--- config.mk ---
export PLATFORM = ihp-sg13g2
export DESIGN_NAME = uart_decrypt_rx_buffer
export DESIGN_NICKNAME = d
export VERILOG_FILES = /design/src/rtl/uart_decrypt_rx_buffer.sv
export SDC_FILE = /design/constraint.sdc
export NUM_CORES = 1
export LEC_CHECK = 0
export BUFFER_PORTS_ARGS = -buffer_cell sg13g2_buf_1
export CORE_ASPECT_RATIO = 1.2
export CORE_MARGIN = 22
export CORE_UTILIZATION = 45
export CTS_BUF_LIST = sg13g2_buf_4
export CTS_CLUSTER_SIZE = 5
export DETAILED_ROUTE_END_ITERATION = 16
export PLACE_DENSITY = 0.68
export SLEW_MARGIN = 5
export SYNTH_ARGS = -nofsm -noshare
export SYNTH_HDL_FRONTEND = slang
export SYNTH_SLANG_ARGS = --single-unit
--- constraint.sdc ---
create_clock -name clk -period 1.5 [get_ports clk]
set_input_delay 0.075 -clock clk [delete_from_list [all_inputs] [get_ports clk]]
set_output_delay 0.075 -clock clk [all_outputs]
set_load 0.01 [all_outputs]
--- src/rtl/uart_decrypt_rx_buffer.sv ---
// rtl/uart_decrypt_rx_buffer.sv - XOR-decrypting UART receive buffer with FWFT FIFO and error status
module uart_decrypt_rx_buffer #(
  parameter int DEPTH  = 4,
  parameter int ADDR_W = 2,
  parameter int ERR_W  = 8
) (
  input  logic              clk,
  input  logic              reset,
  input  logic [2:0]        BAUD_SELECT,
  input  logic [7:0]        RX_DATA,
  input  logic              RX_VALID,
  input  logic              RX_FERROR,
  input  logic              RX_PERROR,
  output logic [7:0]        DATA_OUT,
  output logic              DATA_VALID,
  input  logic              DATA_READY,
  output logic [ADDR_W:0]   FIFO_COUNT,
  output logic              OVERFLOW,
  output logic [ERR_W-1:0]  ERR_COUNT,
  input  logic              STATUS_CLR
);

  logic [7:0]        mem [DEPTH];
  logic [ADDR_W-1:0] wr_ptr;
  logic [ADDR_W-1:0] rd_ptr;
  logic [ADDR_W-1:0] rd_next;
  logic [ADDR_W:0]   count;
  logic [ADDR_W:0]   count_next;
  logic [7:0]        mask;
  logic [7:0]        wdata;
  logic [7:0]        head_next;
  logic              pop;
  logic              full;
  logic              err_evt;
  logic              push;
  logic              ovf_evt;

  // Key mask and per-cycle push/pop/drop decisions; errors outrank the full check
  always_comb begin
    mask       = {BAUD_SELECT[1:0], BAUD_SELECT, BAUD_SELECT};
    wdata      = RX_DATA ^ mask;
    full       = (count == (ADDR_W+1)'(DEPTH));
    pop        = (count != '0) && DATA_READY;
    err_evt    = RX_VALID && (RX_FERROR || RX_PERROR);
    push       = RX_VALID && !err_evt && (!full || pop);
    ovf_evt    = RX_VALID && !err_evt && full && !pop;
    rd_next    = pop ? rd_ptr + ADDR_W'(1) : rd_ptr;
    count_next = count;
    if (push && !pop) count_next = count + (ADDR_W+1)'(1);
    if (pop && !push) count_next = count - (ADDR_W+1)'(1);
    // The new byte becomes the head only when it is the sole entry after this edge
    head_next  = (push && (rd_next == wr_ptr)) ? wdata : mem[rd_next];
  end

  // Storage array; contents survive reset, only the pointers are cleared
  always_ff @(posedge clk) begin
    if (push) mem[wr_ptr] <= wdata;
  end

  // Pointers, occupancy and registered head byte (held while empty)
  always_ff @(posedge clk or posedge reset) begin
    if (reset) begin
      wr_ptr   <= '0;
      rd_ptr   <= '0;
      count    <= '0;
      DATA_OUT <= 8'h00;
    end else begin
      if (push) wr_ptr <= wr_ptr + ADDR_W'(1);
      rd_ptr <= rd_next;
      count  <= count_next;
      if (count_next != '0) DATA_OUT <= head_next;
    end
  end

  // Sticky overflow and saturating error counter; a same-cycle event beats the clear
  always_ff @(posedge clk or posedge reset) begin
    if (reset) begin
      OVERFLOW  <= 1'b0;
      ERR_COUNT <= '0;
    end else begin
      if (ovf_evt)         OVERFLOW <= 1'b1;
      else if (STATUS_CLR) OVERFLOW <= 1'b0;
      if (err_evt) begin
        if (STATUS_CLR)            ERR_COUNT <= ERR_W'(1);
        else if (ERR_COUNT != '1) ERR_COUNT <= ERR_COUNT + ERR_W'(1);
      end else if (STATUS_CLR) begin
        ERR_COUNT <= '0;
      end
    end
  end

  assign DATA_VALID = (count != '0);
  assign FIFO_COUNT = count;

endmodule

==> qor.txt, run 1 <==
PortBufs = 38
Remaining DRCs = 0
synth warn = 1
GRT Total Usage = 0.0648
clock buffer depth = 2
share of layout cells above drive strength 1 = 0.0823
Tmin final = 1.43 ns
first-pass GRT wire length = 18000 um
P_leak = 0.387 uW
DRT Pass-1 Iters = 4
First DRT Iteration DRCs = 170
clk sinks = 56
initial antenna violation count = 0
starting density of the core = 0.455
largest vdd supply drop = 6.35 mV
power consumption = 5260 uW
Net Sw Power = 1530 uW
pre-CTS WS = 0.0153 ns
final global-route overflow total = 0
Final TNS setup = 0 ns
ant diodes = 0
synthesis-to-finish area growth = 16.5%
tap cell count = 0
fill count = 720
total CTS buffers = 9
Site Rows = 32
clock-pin slew on the worst setup and hold paths = 0.05 ns
PwrDens = 806 nW/um2
status = complete, no violations
detailed placement HPWL = 8690 um
die width = 146 um
Slew headroom = 0.873
max-cap violations = 0
Worst-Margin Slew = 0.318 ns
Internal Pwr Total = 3730 uW
Worst EP arrival = 1.53 ns
worst skew pair latency = 0.23 ns
DR vias/cell = 6.18
number of global-route vias before repair = 2797
Synth cell types = 26
fmax = 699 MHz
area occupied by multi-input gates = 2590 um2
Cells after Synth = 364
final WL = 11200 um
pins over their fanout limit = 0
register share of total power = 0.598
register area share after synthesis = 0.489
combinational power share = 0.302
most used flip-flop cell after synthesis = dfrbpq_1
Switching Fraction = 0.291
HP Class = in2reg
boundary pin count = 39
CP Max Fanout = 8
Setup CP Type = reg2reg
Worst Setup Slack, final = 0.0693 ns
CTS tree = built
crit end category = flop
layout net count = 494
clock share of power = 0.100
Final Skew = 0.00461 ns
largest net degree at the start of global routing = 9
core area = 12300 um2
Final GP Congestion = 0.525
Sequential Area = 2750 um2
vias = 2927
htree depth = 3
Syn Std Cell Area = 5600 um2
Root Driver = buf_4
Slew Viols, Final = 0
hold_ws = 0.116 ns
Final Hold Vio Count = 0
Seq cells post-synth = 56
die height = 166 um
Antenna Violating Nets Remaining = 0
drt wl/cell = 23.6 um
Startpoint Class = flop
syn_area_per_cell = 15.4 um2
worst path required time = 1.59 ns
die area = 24300 um2
# setup viols final = 0
final cycle utilization of the critical path = 0.954
-- through the flow --
stage	area (um2)	instances	util
finish	6530	474	0.531
global placement	6280	459	0.510
CTS	6430	469	0.522
global route	6530	474	0.531
detailed placement	6280	459	0.510
floorplan	5830	395	-
-- sequential cells by signal, summed over array words and instances (netlist names) --
name / count
rd_ptr: 2
wr_ptr: 2
ERR_COUNT: 8
DATA_OUT: 8
FIFO_COUNT: 3
mem: 32
OVERFLOW: 1
-- Yosys cell counts, drive strengths merged, types with 13 or more instances --
library cell | n | area (um2)
buf | 27 | 240
nand3 | 46 | 417
o21ai | 33 | 299
nand2 | 43 | 312
nor3 | 13 | 132
a21oi | 13 | 118
nor2 | 28 | 203
xnor2 | 13 | 189
nand4 | 35 | 381
dfrbpq | 56 | 2740
-- final cells by class --
type,instances,share of cell area
flip-flops and latches,56,0.421
multi-input cells,269,0.396
repair buffers,97,0.118
tie cells,32,0.0356
clock buffers,9,0.0200
inverters,11,0.00917
-- per-layer routing --
layer   GRT usage  routed length (um)  vias up
Metal1          -                   -     1521
Metal4          0                 711        0
Metal5          0                   0        -
Metal3     0.0928                4570      113
Metal2      0.177                5920     1293
-- final timing paths --
path | start | to | slack (ns) | cells after the start
min | DATA_READY | rd_ptr[1] | 0.12 | 3
max in group asynchronous | reset | OVERFLOW | 0.98 | 3
max reg2reg | FIFO_COUNT[2] | DATA_OUT[2] | 0.07 | 9
max | FIFO_COUNT[2] | DATA_OUT[2] | 0.07 | 9
min reg2reg | OVERFLOW | OVERFLOW | 0.29 | 2
min in group asynchronous | reset | ERR_COUNT[3] | 0.23 | 2
-- worst max-delay path: stages, from the launching register on --
cell and delay, ns:
dfrbpq_2 0.19, buf_1 0.08, nor2_2 0.08, a221oi_1 0.10, buf_1 0.11, a21o_1 0.11
a221oi_1 0.24, buf_4 0.19, nor3_1 0.06, a221oi_1 0.14
-- cells in the final DEF, fill, tap and decap left out, types with 14 or more instances in the layout --
cell type  synthesis  final
buf_1             22     78
dfrbpq_1          56     53
nand3_1           46     46
nand2_1           43     43
nand4_1           35     35
o21ai_1           33     33
tiehi              1     32
nor2_1            28     27
buf_4              1     14
-- repair_timing --
action,CTS,global route
setup buffers,0,5
resized for setup,1,20
endpoints found under the setup margin,2,17
hold endpoints to repair,1,0
pin swaps,0,8
hold buffers,1,0
-- kinds of logic after synthesis --
group,share of synthesized area
buffers and inverters,0.0534
and+or+nand+nor,0.312
DFF,0.489
xor gates and xnor gates,0.0388
AOI/OAI and AO/OA,0.105
other,0.00129
-- power groups by stage --
stage	clock, uW	combinational, uW	sequential (uW)
2_1_floorplan	0	1050	3090
3_3_place_gp	0	1480	3160
3_5_place_dp	0	1530	3170
4_1_cts	550	1540	3140
5_1_grt	598	1780	3190
6_report	529	1590	3140
Note: power is estimated with default switching activity, not from simulation.
==> run 2, diff against run 1 <==
ABC_AREA = 1   (was not set)
CORE_MARGIN = 20   (was 22)
PLACE_DENSITY = 0.69   (was 0.68)
RECOVER_POWER = 25   (was not set)
==> run 2 against run 1 <==
Effect of this change: critical path depth did not move; first-iteration DRC count fell by 21%; non-clock buffer count decreased by 32; clock skew is essentially flat; worst setup slack better by 0.046 ns; final cell count down 1.1%; largest cell class unchanged; critical endpoint is now mem[3][5]; global-route usage decreased by 0.50 points.
==> qor.txt, run 2 <==
status = complete, no violations
Antenna Violating Nets Remaining = 0
HP Class = in2reg
GRT Total Usage = 0.0599
core area = 11200 um2
DRT Pass-1 Iters = 4
final global-route overflow total = 0
RR Endpoint = mem[3][5]
Slew headroom = 0.847
die area = 22200 um2
Post-Route Utilization = 0.547
Reg2Reg Depth = 9
Final GP Congestion = 0.526
crit-path most repeated cell = nand2_1
die width = 139 um
CTS tree = built
Cells after Synth = 372
number of global-route vias before repair = 2570
top flop regs = mem: 32 flops, DATA_OUT: 8 flops, ERR_COUNT: 8 flops
drt wl/cell = 20.0 um
crit end category = flop
clock-pin slew on the worst setup and hold paths = 0.05 ns
htree depth = 3
starting density of the core = 0.476
worst skew pair latency = 0.24 ns
pins over their fanout limit = 0
Syn Std Cell Area = 5340 um2
Worst Path Buf+Inv = 2
most used flip-flop cell after synthesis = dfrbpq_1
Startpoint Class = flop
PwrDens = 893 nW/um2
clock buffer depth = 2
slowest CP cell = nor2_1
area occupied by multi-input gates = 2210 um2
largest vdd supply drop = 11.0 mV
Slew Viols, Final = 0
boundary pin count = 39
synthesis-to-finish area growth = 15.0%
Largest Register = mem
CP peak stage delay = 0.33 ns
First DRT Iteration DRCs = 135
DR top layer = Metal5
Largest register FFs = 32
die height = 159 um
fin area = 6140 um2
register area share after synthesis = 0.514
dpl cell area = 5990 um2
Setup CP Type = reg2reg
Synth cell types = 21
top-area cell type share of the netlist area = 0.514
number of hold buffers added after CTS = 0
Remaining DRCs = 0
detailed placement HPWL = 7540 um
initial antenna violation count = 0
Sequential Area = 2750 um2
max-cap violations = 0
first-pass GRT wire length = 15300 um
Worst EP arrival = 1.49 ns
synth cell count leaders = nand2_1 (99), dfrbpq_1 (56), inv_1 (56), nand3_1 (56), o21ai_1 (40)
Final Hold Vio Count = 0
fill count = 681
Root Driver = buf_4
ant diodes = 0
share of layout cells above drive strength 1 = 0.0810
commonest non-fill, non-tap cell in the layout = nand2_1
non-filler cells, final = 469
PortBufs = 38
HP Start = STATUS_CLR
clk sinks = 56
cell family with most CP delay = simple AND/OR/NAND/NOR gates
hold path depth = 4
pre-CTS WS = 0.0870 ns
Worst R2R Setup Slack = 0.11 ns
fmax = 722 MHz
RSZ-0062 raised after global routing = yes
Tmin final = 1.39 ns
Worst Setup Slack, final = 0.115 ns
Worst-Margin Slew = 0.384 ns
Final Skew = 0.00488 ns
layout net count = 489
P_leak = 0.336 uW
final WL = 9400 um
synth top area cells = dfrbpq_1 (51%), nand2_1 (13%), nand3_1 (9.5%), o21ai_1 (6.8%), inv_1 (5.7%)
# setup viols final = 0
CP Max Fanout = 6
FF-to-FF Start = FIFO_COUNT[1]
commonest cells after routing, fill and taps aside = nand2_1 (99), buf_1 (57), nand3_1 (56), dfrbpq_1 (55), inv_1 (55)
Metal2 Wirelength = 4770 um
Seq cells post-synth = 56
synth warn = 1
total CTS buffers = 9
wire length on Metal4 = 374 um
final cycle utilization of the critical path = 0.923
worst path required time = 1.61 ns
most common cell in the netlist = nand2_1
dpl cells = 459
vias = 2528
syn_area_per_cell = 14.3 um2
tap cell count = 0
crit-path cells = nor2_2 -> nand3_1 -> nand2_2 -> inv_1 -> nand2_1 -> nor2_1 -> buf_2 -> nand2_1 -> o21ai_1
DR vias/cell = 5.39
Site Rows = 30
hold endpoint = ERR_COUNT[1]
largest net degree at the start of global routing = 9
cell taking the most area after synthesis = dfrbpq_1
DR WL Metal3 = 4250 um
run 2: cell count changes in the layout (fill, tap and decap cells not counted), sizes merged, moves of 5 or more:
cell,change
nand2,+70
nand4,-33
nand3,+10
xor2,+6
nor2,-18
inv,+45
o21ai,+7
a221oi,-11
nor3,-9
and2,-11
nor2b,-5
buf,-31
xnor2,-8
a21oi,-7
run 2: cells by family after synthesis:
logic type      after synthesis  synth area share
compound gates               48            0.0829
xor+xnor                     13            0.0354
buf+inv                      64            0.0710
flops                        56             0.514
other cells                   1           0.00136
simple gates                190             0.295
run 2: how the worst max path moves through the flow:
stage	startpoint	cells after the start	to
floorplan	FIFO_COUNT[0]	10	DATA_OUT[2]
global placement	FIFO_COUNT[1]	9	mem[3][2]
detailed placement	FIFO_COUNT[1]	9	mem[1][5]
CTS	FIFO_COUNT[1]	9	mem[1][5]
global route	FIFO_COUNT[1]	9	mem[1][5]
finish	FIFO_COUNT[1]	9	mem[3][5]
run 2: stage by stage:
step                      total power, uW  hold WS (ns)  setup TNS, ns
after detailed placement             4970         0.290              0
after global placement               4920         0.288              0
after floorplan                      4410         0.224              0
after CTS                            5490        0.0675              0
final                                5480        0.0898              0
after global routing                 5840        0.0680        -0.0244
run 2: area by class of cell:
type / instances / area share
Timing Repair Buffer: 65 / 0.0839
Clock buffer: 9 / 0.0213
Multi-Input combinational cell: 251 / 0.360
Inverter: 56 / 0.0500
Sequential cell: 56 / 0.447
Tie cell: 32 / 0.0378
run 2: worst register-to-register path, stage by stage (launching register included):
cell and delay, ns:
dfrbpq_2 0.22, nor2_2 0.06, nand3_1 0.07, nand2_2 0.11, inv_1 0.06, nand2_1 0.10
nor2_1 0.33, buf_2 0.19, nand2_1 0.06, o21ai_1 0.05
run 2: what timing repair did:
item                                    in CTS  in global routing
endpoints found under the setup margin       0                 20
gates resized for setup                      0                  6
setup buffers                                0                  1
run 2: report_power, final:
group	internal, uW	switching, uW	total (uW)
Clock	221	301	522
Combinational	724	1170	1900
Sequential	2910	149	3060
run 2: layer usage:
metal / up-vias / GRT usage
Metal3: 56 / 0.0937
Metal1: 1389 / -
Metal5: - / 0
Metal2: 1081 / 0.151
Metal4: 2 / 0.00206
==> run 3, diff against run 2 <==
HOLD_SLACK_MARGIN = 0.1   (was not set)
==> run 3 against run 2 <==
Effect of this change: global-route usage unchanged; final cell count increased by 0.21%; clock skew about the same; first-iteration DRC count increased by 5.9%; die area unchanged; cell area increased by 0.27%; critical endpoint is now mem[3][2]; largest cell class unchanged; largest power group unchanged; highest routed layer is now Metal4.
==> qor.txt, run 3 (synthesized netlist as in run 2, its figures left out) <==
CTS tree = built
Final Skew = 0.00488 ns
max-cap violations = 0
Final Hold Vio Count = 0
Worst R2R Setup Slack = 0.11 ns
fmax = 720 MHz
total CTS buffers = 9
Slew headroom = 0.843
vias = 2521
Startpoint Class = flop
Root Driver = buf_4
ant diodes = 0
DR top layer = Metal4
DR WL Metal3 = 4260 um
Reg2Reg Depth = 9
FF-to-FF Start = FIFO_COUNT[1]
Final GP Congestion = 0.526
initial antenna violation count = 0
DRT Pass-1 Iters = 4
status = complete, no violations
die area = 22200 um2
P_leak = 0.335 uW
GRT Total Usage = 0.0599
tap cell count = 0
Post-Route Utilization = 0.549
dpl cell area = 5990 um2
core area = 11200 um2
synthesis-to-finish area growth = 15.3%
Setup CP Type = reg2reg
worst skew pair latency = 0.24 ns
area occupied by multi-input gates = 2210 um2
Sequential Area = 2750 um2
die width = 139 um
Antenna Violating Nets Remaining = 0
register share of total power = 0.558
Largest Register = mem
final global-route overflow total = 0
starting density of the core = 0.476
Site Rows = 30
Worst EP arrival = 1.50 ns
pins over their fanout limit = 0
Largest register FFs = 32
commonest non-fill, non-tap cell in the layout = nand2_1
clk sinks = 56
DR vias/cell = 5.36
Tmin final = 1.39 ns
fin area = 6150 um2
CP peak stage delay = 0.34 ns
CP Max Fanout = 6
HP Class = in2async
worst path required time = 1.61 ns
die height = 159 um
# setup viols final = 0
largest vdd supply drop = 11.0 mV
power consumption = 5490 uW
top flop regs = mem: 32 flops, DATA_OUT: 8 flops, ERR_COUNT: 8 flops
number of global-route vias before repair = 2576
share of layout cells above drive strength 1 = 0.0809
Worst-Margin Slew = 0.393 ns
PortBufs = 38
slowest CP cell = nor2_1
crit end category = flop
wire length on Metal4 = 258 um
clock-pin slew on the worst setup and hold paths = 0.05 ns
dpl cells = 459
layout net count = 490
Remaining DRCs = 0
htree depth = 3
clock share of power = 0.095
largest net degree at the start of global routing = 9
Net Sw Power = 1630 uW
combinational power share = 0.347
First DRT Iteration DRCs = 143
Internal Pwr Total = 3860 uW
final cycle utilization of the critical path = 0.926
Final TNS setup = 0 ns
clock buffer depth = 2
first-pass GRT wire length = 15300 um
crit-path most repeated cell = nand2_1
commonest cells after routing, fill and taps aside = nand2_1 (99), buf_1 (57), nand3_1 (56), dfrbpq_1 (55), inv_1 (55)
PwrDens = 892 nW/um2
RSZ-0062 raised after global routing = yes
drt wl/cell = 20.0 um
boundary pin count = 39
Metal2 Wirelength = 4880 um
crit path from = FIFO_COUNT[1]
non-filler cells, final = 470
RR Endpoint = mem[3][2]
Switching Fraction = 0.296
Critical Path Sink = mem[3][2]
crit-path cells = nor2_2 -> nand3_1 -> nand2_2 -> inv_1 -> nand2_1 -> nor2_1 -> buf_2 -> nand2_1 -> o21ai_1
final WL = 9400 um
detailed placement HPWL = 7540 um
Slew Viols, Final = 0
fill count = 679
[run 3: final cells by class]
type / instances / share of cell area
Tie cell: 32 / 0.0377
Clock buffer: 9 / 0.0212
Sequential cell: 56 / 0.446
Timing Repair Buffer: 66 / 0.0864
Multi-Input combinational cell: 251 / 0.359
Inverter: 56 / 0.0498
[run 3: what timing repair did]
| action | CTS | global route |
|---|---|---|
| endpoints found under the setup margin | 0 | 20 |
| resized for setup | 0 | 6 |
| setup buffers | 0 | 1 |
| endpoints found under the hold margin | 2 | 0 |
| hold buffers | 1 | 0 |
[run 3: routing by layer]
layer,vias up,GRT usage
Metal3,34,0.0937
Metal2,1096,0.151
Metal5,-,0
Metal4,0,0.00206
Metal1,1391,-
[run 3: through the flow]
stage                     hold slack [ns]  worst slack, ns
after floorplan                     0.224            0.172
after global placement              0.288            0.117
after detailed placement            0.290           0.0870
after CTS                           0.114           0.0610
after global routing                0.116          -0.0109
final                               0.115            0.111
[run 3: worst min path at each step]
stage | slack [ns] | endpoint | startpoint
final | 0.12 | ERR_COUNT[6] | reset
after global placement | 0.29 | ERR_COUNT[1] | ERR_COUNT[1]
after global routing | 0.12 | ERR_COUNT[6] | reset
after CTS | 0.11 | ERR_COUNT[6] | reset
after detailed placement | 0.29 | DATA_OUT[0] | DATA_OUT[0]
after floorplan | 0.22 | ERR_COUNT[1] | STATUS_CLR
[run 3: critical path, delay by kind of cell, from the launching register on]
family | cells | cell delay, ns
flip-flops | 1 | 0.22
AO/OA/AOI/OAI | 1 | 0.05
buffers and inverters | 2 | 0.25
AND/OR/NAND/NOR | 6 | 0.73
[run 3: power by group through the flow]
stage	Sequential, uW	Clock [uW]	Combinational, uW
CTS	3060	540	1890
floorplan	3100	0	1310
detailed placement	3090	0	1880
finish	3060	521	1900
global placement	3080	0	1840
global route	3100	584	2160
